===== src/rtl/seq_signed_divider.sv =====
// Sequential 32/16 signed divider: one restoring step per cycle, truncating quotient.
// Ports: clk, rst (async low), dividend, divisor, start -> quotient, remainder, done, busy, ovf, div0.
module seq_signed_divider (
  input  logic               clk,
  input  logic               rst,
  input  logic signed [31:0] dividend,
  input  logic signed [15:0] divisor,
  input  logic               start,
  output logic signed [15:0] quotient,
  output logic signed [15:0] remainder,
  output logic               done,
  output logic               busy,
  output logic               ovf,
  output logic               div0
);

  typedef enum logic [1:0] {
    IDLE,
    CALC,
    FIX,
    DONE
  } state_t;

  state_t      state;
  logic [4:0]  cnt;
  logic [32:0] q;
  logic [16:0] r;
  logic [16:0] d;
  logic        sa;
  logic        sb;
  logic        z;

  logic [32:0] a_ext;
  logic [32:0] a_mag;
  logic [16:0] b_ext;
  logic [16:0] b_mag;
  logic [17:0] trial;
  logic [17:0] diff;
  logic signed [33:0] q_s;
  logic [15:0] r_s;
  logic        q_hi;
  logic        q_lo;

  assign busy = (state != IDLE);

  // Magnitudes are one bit wider than the operands so that
  // -2^31 and -2^15 negate without wrapping.
  assign a_ext = {dividend[31], dividend};
  assign a_mag = dividend[31] ? 33'd0 - a_ext : a_ext;
  assign b_ext = {divisor[15], divisor};
  assign b_mag = divisor[15] ? 17'd0 - b_ext : b_ext;

  // |dividend| <= 2^31, so only q[31:0] carries data; q[32] stays 0.
  assign trial = {r, q[31]};
  assign diff  = trial - {1'b0, d};

  always_comb begin
    q_s = $signed({1'b0, q});
    if (sa ^ sb) q_s = -q_s;
  end

  assign q_hi = (q_s > 34'sd32767);
  assign q_lo = (q_s < -34'sd32768);
  assign r_s  = sa ? 16'd0 - r[15:0] : r[15:0];

  always_ff @(posedge clk or negedge rst) begin
    if (!rst) begin
      state     <= IDLE;
      cnt       <= '0;
      q         <= '0;
      r         <= '0;
      d         <= '0;
      sa        <= 1'b0;
      sb        <= 1'b0;
      z         <= 1'b0;
      quotient  <= '0;
      remainder <= '0;
      done      <= 1'b0;
      ovf       <= 1'b0;
      div0      <= 1'b0;
    end else begin
      unique case (state)
        IDLE: begin
          done <= 1'b0;
          if (start) begin
            q     <= a_mag;
            r     <= '0;
            d     <= b_mag;
            sa    <= dividend[31];
            sb    <= divisor[15];
            z     <= (divisor == 16'sd0);
            cnt   <= 5'd31;
            state <= CALC;
          end
        end
        CALC: begin
          if (z) begin
            state <= FIX;
          end else begin
            if (!diff[17]) begin
              r <= diff[16:0];
              q <= {1'b0, q[30:0], 1'b1};
            end else begin
              r <= trial[16:0];
              q <= {1'b0, q[30:0], 1'b0};
            end
            cnt <= cnt - 5'd1;
            if (cnt == 5'd0) state <= FIX;
          end
        end
        FIX: begin
          if (z) begin
            quotient  <= '0;
            remainder <= '0;
            ovf       <= 1'b0;
            div0      <= 1'b1;
          end else begin
            unique case (1'b1)
              q_hi:    quotient <= 16'sh7fff;
              q_lo:    quotient <= -16'sh8000;
              default: quotient <= q_s[15:0];
            endcase
            remainder <= r_s;
            ovf       <= q_hi | q_lo;
            div0      <= 1'b0;
          end
          done  <= 1'b1;
          state <= DONE;
        end
        DONE: begin
          done  <= 1'b0;
          state <= IDLE;
        end
        default: state <= IDLE;
      endcase
    end
  end

endmodule

===== config.mk =====
export PLATFORM = asap7
export DESIGN_NAME = seq_signed_divider
export DESIGN_NICKNAME = d
export VERILOG_FILES = /design/src/rtl/seq_signed_divider.sv
export SDC_FILE = /design/constraint.sdc
export NUM_CORES = 1
export LEC_CHECK = 0
export ABC_AREA = 1
export BUFFER_PORTS_ARGS = -buffer_cell BUFx2_ASAP7_75t_R
export CAP_MARGIN = 10
export CORE_ASPECT_RATIO = 1.5
export CORE_MARGIN = 1.5
export CORE_UTILIZATION = 54
export CORNER = TC
export DETAILED_ROUTE_END_ITERATION = 12
export GPL_TIMING_DRIVEN = 0
export PLACE_DENSITY = 0.75
export SYNTH_ARGS = -nofsm -noshare
export SYNTH_HDL_FRONTEND = slang
export SYNTH_SLANG_ARGS = --single-unit

===== constraint.sdc =====
# times in ps, capacitances in fF
create_clock -name clk -period 680 [get_ports clk]
set_input_delay 136 -clock clk [delete_from_list [all_inputs] [get_ports clk]]
set_output_delay 136 -clock clk [all_outputs]
set_load 5 [all_outputs]

======== Word level (Yosys, flattened, before mapping) ========
Index checks and enable logic that the tools add are counted.
operators by class
  eq/ne operators ......................... 6
  $add $sub $neg .......................... 6
  reductions and logical operators ........ 10
  bitwise logic cells ..................... 2
  $lt $le $gt $ge ......................... 2
  multiplexer cells ....................... 25
  multipliers ............................. 0
  shift operators ......................... 0
  div/mod/pow operators ................... 0
operators by type and width
  kind                   number
  $mux 33                3
  $mux 17                4
  $pmux 33 s2            1
  $mux 16                3
  $gt 34x16->1 const B   1
  $lt 34x16->1 const B   1
  $mux 34                1
  $neg 33->34            1
  $pmux 17 s2            1
  $sub 1x32->33 const A  1
  $pmux 16 s2            1
  $sub 18x17->18         1
  $sub 1x16->17 const A  1
  $logic_not 16->1       1
  $sub 1x16->16 const A  1
  $mux 5                 2
  $pmux 5 s2             1
  $pmux 2 s4             1
  $mux 2                 3
  $reduce_bool 2->1      3
  $logic_not 5->1        1
  $sub 5x1->5 const B    1
  $eq 2x2->1 const B     2
  $ne 2x2->1 const B     2
  other kinds (10)       13
storage, ports and cells
  register bits ........................... 112
  RAM bits ................................ 0
  logic and storage cells ................. 64
  bits in read-only memories .............. 0
  output and inout port bits .............. 36
  input bits .............................. 51
  memories kept ........................... 0
  bits in latches ......................... 0

======== Logic depth before layout (Yosys ltp) ========
Gate-level depths: netlist of run 1.
  word-level depth ........................ 5
  mapped depth ............................ 15

======== Worst setup path after synthesis of run 1 ========
OpenSTA, ideal clock, no wires.
  kind .................................... register -> register
  start point ............................. register q[31]
  end point ............................... register r[15]
  setup time .............................. 24.6 ps
  arrival ................................. 421.2 ps
  cell stages (with the launch flop) ...... 15
  clock period less this slack ............ 445.8 ps
  path slack .............................. 234.2 ps
  required time ........................... 655.4 ps
  cells stage by stage .................... DFFASRHQNx1 > INVx1 > OR2x2 > FAx1 > FAx1 > NAND2x1 > AOI21x1 > NAND3x1 > AOI21x1 > OAI21x1 > NAND2x1 > XOR2x2 > BUFx3 > NOR2x1 > OAI21x1
on the way
  longest elaborated chain between the ends .. 4
ends and longest elaborated chain
  what                    RTL line  source
  from (decl)             26        logic [32:0] q;
  from (signal assigned)  86        q <= a_mag;
  from (signal assigned)  102       q <= {1'b0, q[30:0], 1'b1};
  from (signal assigned)  105       q <= {1'b0, q[30:0], 1'b0};
  $sub 18x17->18          55        assign diff = trial - {1'b0, d};
  $mux 17                 100       if (!diff[17]) begin
  $mux 17                 97        if (z) begin
  $pmux 17 s2             82        unique case (state)
  to (signal assigned)    101       r <= diff[16:0];
  to (signal assigned)    104       r <= trial[16:0];
  to (decl)               27        logic [16:0] r;
No other way between the ends. The select of a mux whose other input is x is not followed.
A chain may end at the register's enable or synchronous reset.

======== Worst setup path in the final report of run 1 ========
  start point ............................. register q[31]
  end point ............................... register r[13]
Same word-level chain as after synthesis.

==> results.txt, run 1 <==
Fill count: 1534
Final HPWL from detailed placement: 2550 um
Clk slew on worst S/H paths: 33 ps
Post-route M2 wirelength: 904 um
Cell family with most CP delay: simple AND/OR/NAND/NOR gates
CP Data Required Time: 733 ps
Average size of a mapped cell: 0.123 um^2
# diodes: 0
Final Instance Area: 159 um^2
Fin nets: 1403
YS warnings: 1
Post-CTS Setup Inserts: 0
Final period util: 71.9%
Critical path fanouts, max: 10
# H-tree levels: 3
Unrepaired setup endpoints after global routing: no
CP max stage cell: DFFASRHQNx1
Routability cong.: 0.583
Yosys reg bits: 110
Die Area: 369 um^2
Routed WL: 2990 um
Pin count of the biggest net entering global routing: 45
Max Clock Freq: 2.05 GHz
Fin. Hold Viols: 0
Number of vias per cell: 6.60
Avg WL per Cell: 2.00 um
Setup TNS: 0 ps
Global-route wire length before repair: 4730 um
Slew Viols, Final: 0
Buffers on Ports: 85
Core ar.: 256 um^2
Maximum clock insertion buffer count: 2
Vias in the first global route: 9769
Clock sinks: 110
IO Count: 87
Worst reg2reg path depth: 14
Crit path arrival time: 542 ps
M4 Wirelength: 160 um
Worst VDD drop: 0.00347 V
LEAKAGE: 99.9 nW
Post-route setup slack: 191 ps
Setup crit end kind: register
Register area share after synthesis: 29.6%
Area grow syn2layout: 12.9%
Setup crit end: r[13]
CTS tree: done
CP cell instances: INVx1 -> OR2x2 -> FAx1 -> FAx1 -> NAND2x1 -> AOI21x1 -> NAND3x1 -> AOI21x1 -> OAI21x1 -> NAND2x1 -> XOR2x2 -> BUFx3 -> NOR2x1 -> OAI21x1
Reg2Reg Capture Point: r[13]
Via count: 9898
Clock Skews: 5.43 ps
DR iter-0 viols: 186
Gr ovfl total: 0
Classification of the worst setup path: register to register
Fraction of layout cells with a size suffix above 1: 22.8%
Hold buffers post-CTS: 0
Distinct cell type count of the synthesized netlist: 36
# rows: 72
Die Width: 16.2 um
Uppermost layer routed: M5
DP Area: 157 um^2
Number of buffers created by CTS: 9
Stages on the worst setup path: 14
Fin crit period: 489 ps
Status: finished, final reports clean
RR Startpoint: q[31]
Cell Area, Synth: 141 um^2
Reg-to-reg setup timing slack: 191 ps
Root Buffer: BUFx4
Initial Util: 55.1%
Drt drc: 0
Buf/Inv on CP: 2
Mapped Cells: 1143
Worst skew pair latency: 71 ps
Die Y: 22.8 um
Worst Setup Start Kind: register
Worst Tran Pin Value: 105 ps
TritonRoute pass-1 iters: 4
Max-Cap Viols: 0
Setup slack at placement: 192 ps
Tightest Hold Check Type: register to register
Total track usage: 10.0%
Worst stage delay on the critical path: 66 ps
CP startpoint: q[31]
PD cells: 12900 nW/um^2
Hold slack: 60.0 ps
Setup violators final: 0
Headroom to the max-slew limit: 67.2%
Cts repair resizes: 0
M3 WL: 1850 um
Final ANT Viol Nets: 0
==> cells in the final DEF, fill, tap and decap left out, types with 3 or more instances in the layout <==
| cell | instances |
|---|---|
| OAI21x1 | 102 |
| AO21x1 | 89 |
| XNOR2x2 | 20 |
| NAND2x2 | 9 |
| AND3x1 | 22 |
| NOR2x1 | 156 |
| OA21x2 | 29 |
| OR3x1 | 12 |
| NOR2x2 | 3 |
| DFFASRHQNx1 | 110 |
| AND2x2 | 30 |
| OR2x2 | 5 |
| AO22x1 | 16 |
| XOR2x2 | 65 |
| AOI21x1 | 60 |
| INVx1 | 168 |
| OAI22x1 | 18 |
| NAND3x1 | 15 |
| NAND2x1 | 134 |
| BUFx2 | 116 |
| BUFx4 | 9 |
| AO32x1 | 8 |
| BUFx3 | 9 |
| AND4x1 | 4 |
| NOR3x1 | 10 |
| BUFx6f | 4 |
| TIEHIx1 | 110 |
==> worst register-to-register path, stage delays in order, from the launching register on <==
cell and delay (ps):
DFFASRHQNx1 66, INVx1 33, OR2x2 36, FAx1 35, FAx1 40, NAND2x1 25, AOI21x1 22, NAND3x1 26
AOI21x1 18, OAI21x1 25, NAND2x1 14, XOR2x2 50, BUFx3 40, NOR2x1 26, OAI21x1 16
==> sequential cells by signal, summed over array words and instances, names as in the netlist <==
signal / flops
q: 32
r: 17
d: 16
quotient: 16
remainder: 16
cnt: 5
state: 2
div0: 1
done: 1
ovf: 1
sa: 1
sb: 1
z: 1
==> Yosys cell counts (all sizes together) <==
master / instances / area share (%)
AO22: 16 / 1.5
OR3: 12 / 0.74
OA211: 1 / 0.083
NAND2: 143 / 9.2
AND3: 22 / 1.4
AO21: 89 / 5.5
TIEHI: 1 / 0.031
OAI21: 102 / 8.4
AOI22: 1 / 0.10
OAI22: 18 / 1.9
AO32: 8 / 0.66
XOR2: 67 / 7.6
NOR3: 10 / 1.1
NOR2: 159 / 10
OR4: 2 / 0.14
DFFASRHQN: 110 / 30
OR5: 2 / 0.17
BUF: 43 / 2.5
OA21: 29 / 2.1
AO221: 1 / 0.10
AOI21: 60 / 5.0
INV: 169 / 5.3
XNOR2: 21 / 2.4
AND2: 30 / 1.9
AND4: 4 / 0.29
NAND3: 15 / 1.7
FA: 2 / 0.29
AND5: 1 / 0.083
OR2: 5 / 0.31
==> per-layer routing <==
layer  track usage (%)  vias to the layer above
M7                   0                        -
M6                   0                        0
M5                2.31                        0
M4                1.49                       63
M3                26.1                      375
M2                17.5                     5487
M1                   -                     3973
==> where the power goes <==
group          switching (mW)  leakage [nW]  total, mW  internal [mW]
combinational           0.889          78.9       1.52          0.636
clock                  0.0680          2.50      0.114         0.0463
sequential              0.104          18.5      0.413          0.309
total                    1.06          99.9       2.05          0.991
==> how the worst min path moves through the flow <==
stage / start / end / slack [ps] / cells after the start
2_1_floorplan: remainder[15] / remainder[15] / 56 / 1
3_3_place_gp: remainder[15] / remainder[15] / 58 / 1
3_5_place_dp: cnt[4] / cnt[4] / 60 / 1
4_1_cts: cnt[4] / cnt[4] / 59 / 1
5_1_grt: remainder[15] / remainder[15] / 61 / 1
6_report: remainder[15] / remainder[15] / 60 / 1
==> final cells by class <==
type | count | area (um^2) | area share (%)
inverters | 169 | 7.42 | 4.66
plain buffers | 43 | 3.54 | 2.22
clock inverters | 3 | 0.583 | 0.366
repair buffers | 87 | 7.09 | 4.45
flip-flops and latches | 110 | 41.7 | 26.2
tie cells | 110 | 4.81 | 3.02
well taps | 144 | 4.20 | 2.64
clock buffers | 13 | 1.57 | 0.988
multi-input cells | 820 | 88.4 | 55.5
==> through the flow <==
stage / util [%] / total power [mW] / cells
2_1_floorplan: - / 1.75 / 1252
3_3_place_gp: 61.0 / 1.93 / 1481
3_5_place_dp: 61.4 / 1.94 / 1483
4_1_cts: 62.2 / 2.06 / 1499
5_1_grt: 62.2 / 2.14 / 1499
6_report: 62.2 / 2.05 / 1499
==> logic make-up (layout without fill, tap and decap cells) <==
family                   Yosys count  after routing  share of synthesized area (%)
AND/OR/NAND/NOR                  405            405                           27.0
flip-flops                       110            110                           29.6
other                              1            110                         0.0310
XOR/XNOR                          88             88                           10.0
buffers and inverters            212            315                           7.77
AO/OA/AOI/OAI                    325            325                           25.3
adder cells (fa/ha/maj)            2              2                          0.289
Power figures use the tool's default switching activity.
==> inputs of run 2 (changes only) <==
==> constraint.sdc (replaced) <==
# times in ps, capacitances in fF
create_clock -name clk -period 500 [get_ports clk]
set_input_delay 100 -clock clk [delete_from_list [all_inputs] [get_ports clk]]
set_output_delay 100 -clock clk [all_outputs]
set_load 5 [all_outputs]
==> run 2 against run 1 <==
  * Worst hold slack lost 30 ps
  * Non-clock buffer count grew 2
  * Sequential power grew 36%
  * Design area grew 0.13%
  * Register-to-register slack lost 180 ps
  * Final cell count grew 0.13%
  * Setup slack lost 180 ps
  * Wire length is essentially flat
  * Via count shrank 0.22%
  * First-iteration DRC count shrank 8.6%
  * Largest cell class unchanged
==> results.txt, run 2 (synthesis results as in run 1) <==
Status: finished, final reports clean
Slew Viols, Final: 0
Number of buffers created by CTS: 9
Final Instance Area: 160 um^2
Routed WL: 2990 um
TritonRoute pass-1 iters: 4
Clock sinks: 110
Fin crit period: 484 ps
Switch share: 51.6%
Int Pwr: 1.35 mW
Setup violators final: 0
Final core occ: 62.3%
Reg-to-reg setup timing slack: 16 ps
# H-tree levels: 3
Final HPWL from detailed placement: 2550 um
DP Area: 157 um^2
DR iter-0 viols: 170
Clock share of power: 5.6%
Routability cong.: 0.583
Worst Tran Pin Value: 108 ps
Most frequent cells in the layout: 166 x INVx1, 156 x NOR2x1, 134 x NAND2x1
Switching pwr: 1.44 mW
Fin nets: 1405
# diodes: 0
Top flop regs: q x32, r x17
Final period util: 96.8%
Crit path arrival time: 537 ps
Buffers on Ports: 85
Final ANT Viol Nets: 0
Die Area: 369 um^2
Clk slew on worst S/H paths: 31 ps
PD cells: 17500 nW/um^2
Avg WL per Cell: 1.99 um
Setup crit end kind: register
CP Data Required Time: 553 ps
Commonest non-fill, non-tap cell in the layout: INVx1
Drt drc: 0
CTS tree: done
Via count: 9876
Die Y: 22.8 um
Worst Setup Start Kind: register
Die Width: 16.2 um
Initial Util: 55.1%
Max-Cap Viols: 0
Comb power frac: 74.3%
Area grow syn2layout: 13.1%
M4 Wirelength: 155 um
Fraction of layout cells with a size suffix above 1: 23.1%
Cell family with most CP delay: simple AND/OR/NAND/NOR gates
CP cell instances: INVx2 -> OR2x2 -> FAx1 -> FAx1 -> NAND2x1 -> AOI21x1 -> NAND3x1 -> AOI21x1 -> OAI21x1 -> NAND2x1 -> XOR2x2 -> BUFx3 -> NOR2x1 -> OAI21x1
Hold buffers post-CTS: 0
Classification of the worst setup path: register to register
# rows: 72
Largest Register: q
Clock Skews: 5.67 ps
Pin count of the biggest net entering global routing: 45
Post-route M2 wirelength: 909 um
Root Buffer: BUFx4
Setup TNS: 0 ps
Buf/Inv on CP: 2
Worst stage delay on the critical path: 70 ps
Number of vias per cell: 6.58
Max FFs per register: 32
Maximum clock insertion buffer count: 2
Vias in the first global route: 9769
Tightest Hold Check Type: primary input to async pin
Fin. Hold Viols: 0
Sequential Power Share: 20.1%
CP max stage cell: DFFASRHQNx1
Worst VDD drop: 0.00472 V
Headroom to the max-slew limit: 66.4%
LEAKAGE: 100 nW
Total track usage: 10.0%
Gr ovfl total: 0
IO Count: 87
Worst skew pair latency: 72 ps
M3 WL: 1860 um
Max Clock Freq: 2.07 GHz
Global-route wire length before repair: 4730 um
Critical path fanouts, max: 10
Core ar.: 256 um^2
-- run 2: what timing repair did --
item	4_1_cts	5_1_grt
resized for setup	0	2
endpoints found under the setup margin	0	9
setup buffers	0	2
-- run 2: layer usage --
metal / up-vias / GRT usage (%) / part of all wire (%)
M7: - / 0 / 0
M6: 0 / 0 / 0
M5: 0 / 2.31 / 2.4
M4: 66 / 1.49 / 5.2
M3: 347 / 26.1 / 62
M2: 5486 / 17.5 / 30
M1: 3977 / - / -
-- run 2: area by class of cell --
type | count | area, um^2
Buffer | 43 | 3.54
Clock buffer | 13 | 1.57
Clock inverter | 3 | 0.583
Fill cell | 1534 | 96.6
Inverter | 169 | 7.45
Multi-Input combinational cell | 820 | 88.4
Sequential cell | 110 | 41.7
Tap cell | 144 | 4.20
Tie cell | 110 | 4.81
Timing Repair Buffer | 89 | 7.26
-- run 2: worst register-to-register path, delay by kind of cell, from the launching register on --
| family | cells | stage delay, ps |
|---|---|---|
| fa+ha+maj | 2 | 82 |
| flops | 1 | 70 |
| simple gates | 5 | 121 |
| buf+inv | 2 | 64 |
| compound gates | 4 | 81 |
| xor+xnor | 1 | 50 |
-- run 2: power groups by stage --
stage	clock (mW)	combinational [mW]	sequential [mW]
CTS	0.158	2.08	0.563
global route	0.165	2.18	0.571
finish	0.155	2.08	0.562
floorplan	0	1.83	0.544
global placement	0	2.05	0.570
detailed placement	0	2.07	0.571
-- run 2: per-stage QoR --
| stage | power (mW) | setup WS [ps] | instances | hold WS [ps] |
|---|---|---|---|---|
| after global routing | 2.91 | -1.60 | 1501 | 27.5 |
| after CTS | 2.80 | 10.7 | 1499 | 30.9 |
| final | 2.80 | 15.9 | 1501 | 30.4 |
| after detailed placement | 2.64 | 12.3 | 1483 | 59.9 |
| after floorplan | 2.38 | 54.2 | 1252 | 55.9 |
| after global placement | 2.62 | 14.7 | 1481 | 58.3 |
-- run 2: worst paths after layout --
kind,start,to,cells past startpoint
max in group asynchronous,rst,quotient[5],3
max reg2reg,q[31],r[13],14
min reg2reg,cnt[4],cnt[4],1
max,q[31],r[13],14
min in group clk,divisor[0],d[0],2
min,rst,d[10],1
==> inputs of run 3 (changes only) <==
--- a/config.mk
+++ b/config.mk
@@ -12,6 +12,7 @@
 export CORE_MARGIN = 1.5
 export CORE_UTILIZATION = 54
 export CORNER = TC
+export CTS_BUF_LIST = BUFx4_ASAP7_75t_R BUFx8_ASAP7_75t_R BUFx16f_ASAP7_75t_R
 export DETAILED_ROUTE_END_ITERATION = 12
 export GPL_TIMING_DRIVEN = 0
 export PLACE_DENSITY = 0.75
==> run 3 against run 2 <==
  * Combinational power about the same
  * Fmax decreased by 0.28%
  * Largest cell class unchanged
  * Design area decreased by 0.16%
==> results.txt, run 3 (synthesis results as in run 1) <==
Clock Skews: 5.24 ps
Maximum clock insertion buffer count: 2
Most frequent cells in the layout: 166 x INVx1, 156 x NOR2x1, 134 x NAND2x1
Slew Viols, Final: 0
Max-Cap Viols: 0
Buf/Inv on CP: 2
CP cell instances: INVx2 -> OR2x2 -> FAx1 -> FAx1 -> NAND2x1 -> AOI21x1 -> NAND3x1 -> AOI21x1 -> OAI21x1 -> NAND2x1 -> XOR2x2 -> BUFx3 -> NOR2x1 -> OAI21x1
Buffers on Ports: 85
Commonest non-fill, non-tap cell in the layout: INVx1
RR Startpoint: q[31]
Post-route setup slack: 14.6 ps
Via count: 9943
Global-route wire length before repair: 4740 um
LEAKAGE: 99.8 nW
CP max stage cell: DFFASRHQNx1
Number of buffers created by CTS: 9
Worst Tran Pin Value: 107 ps
Tightest Hold Check Type: primary input to async pin
Area grow syn2layout: 12.9%
Core ar.: 256 um^2
Worst skew pair latency: 71 ps
Final Non-Filler Cells: 1501
Hold buffers post-CTS: 0
TritonRoute pass-1 iters: 4
Dpl cells: 1483
Setup violators final: 0
Drt drc: 0
Largest Register: q
Critical path fanouts, max: 10
# H-tree levels: 3
Number of vias per cell: 6.62
Setup crit end kind: register
Reg-to-reg setup timing slack: 15 ps
Final ANT Viol Nets: 0
Hold slack: 30.6 ps
Crit path arrival time: 538 ps
Final HPWL from detailed placement: 2550 um
Routed WL: 3000 um
Die Area: 369 um^2
IO Count: 87
Final period util: 97.1%
Final core occ: 62.2%
Worst VDD drop: 0.00472 V
Max FFs per register: 32
Gr ovfl total: 0
Reg2Reg Capture Point: r[13]
DR iter-0 viols: 158
Fill count: 1536
Worst Setup Start Kind: register
Pin count of the biggest net entering global routing: 45
Routability cong.: 0.583
Die Width: 16.2 um
Total track usage: 10.0%
Worst stage delay on the critical path: 70 ps
Fraction of layout cells with a size suffix above 1: 23.1%
Fin nets: 1405
# rows: 72
# diodes: 0
Classification of the worst setup path: register to register
Worst reg2reg path depth: 14
Clock sinks: 110
Status: finished, final reports clean
Root Buffer: BUFx4
CTS tree: done
Vias in the first global route: 9793
Fin crit period: 485 ps
Setup slack at placement: 12.3 ps
Die Y: 22.8 um
Initial Util: 55.1%
CP Data Required Time: 553 ps
Top flop regs: q x32, r x17
PD cells: 17500 nW/um^2
Clk slew on worst S/H paths: 32 ps
Headroom to the max-slew limit: 66.7%
Fin. Hold Viols: 0
Cell family with most CP delay: simple AND/OR/NAND/NOR gates
Avg WL per Cell: 2.00 um
Max Clock Freq: 2.06 GHz
## run 3: worst max path at each step
stage                      from  endpoint  cells after the start
after global routing      q[31]     r[13]                     14
final                     q[31]     r[13]                     14
after floorplan           q[31]     r[15]                     14
after global placement    q[31]     r[13]                     14
after detailed placement  q[31]     r[13]                     14
after CTS                 q[31]     r[13]                     14
## run 3: final cells by class
| cell class | instances | area (um^2) | share of cell area [%] |
|---|---|---|---|
| Multi-Input combinational cell | 820 | 88.4 | 55.5 |
| Sequential cell | 110 | 41.7 | 26.2 |
| Inverter | 169 | 7.45 | 4.68 |
| Buffer | 43 | 3.54 | 2.22 |
| Timing Repair Buffer | 89 | 7.26 | 4.56 |
| Clock buffer | 11 | 1.20 | 0.751 |
| Tap cell | 144 | 4.20 | 2.64 |
| Clock inverter | 5 | 0.700 | 0.439 |
| Tie cell | 110 | 4.81 | 3.02 |
## run 3: worst reg2reg max path, stage delays in order, from the launching register on
cell	delay, ps
DFFASRHQNx1	70
INVx2	23
OR2x2	31
FAx1	40
FAx1	44
NAND2x1	25
AOI21x1	22
NAND3x1	26
AOI21x1	18
OAI21x1	25
NAND2x1	14
XOR2x2	50
BUFx3	40
NOR2x1	25
OAI21x1	16
## run 3: power by group
group,internal (mW),switching [mW]
registers,0.420,0.142
logic,0.869,1.21
clock network,0.0488,0.0928
total,1.34,1.45
## run 3: metrics by stage
step           total power [mW]  area, um^2  TNS [ps]
2_1_floorplan              2.38         146         0
3_3_place_gp               2.62         156         0
3_5_place_dp               2.64         157         0
4_1_cts                    2.78         159         0
5_1_grt                    2.90         159     -1.60
6_report                   2.78         159         0
## run 3: what timing repair did
item	4_1_cts	5_1_grt
resized for setup	0	2
hold endpoints to repair	0	0
setup buffers	0	2
setup endpoints to repair	0	9
## run 3: metal layers
metal / track usage, % / wire length (um) / vias up
M1: - / - / 3977
M2: 17.5 / 907 / 5533
M3: 26.2 / 1860 / 368
M4: 1.49 / 158 / 63
M5: 2.35 / 74 / 2
M6: 0 / 0 / 0
M7: 0 / 0 / -
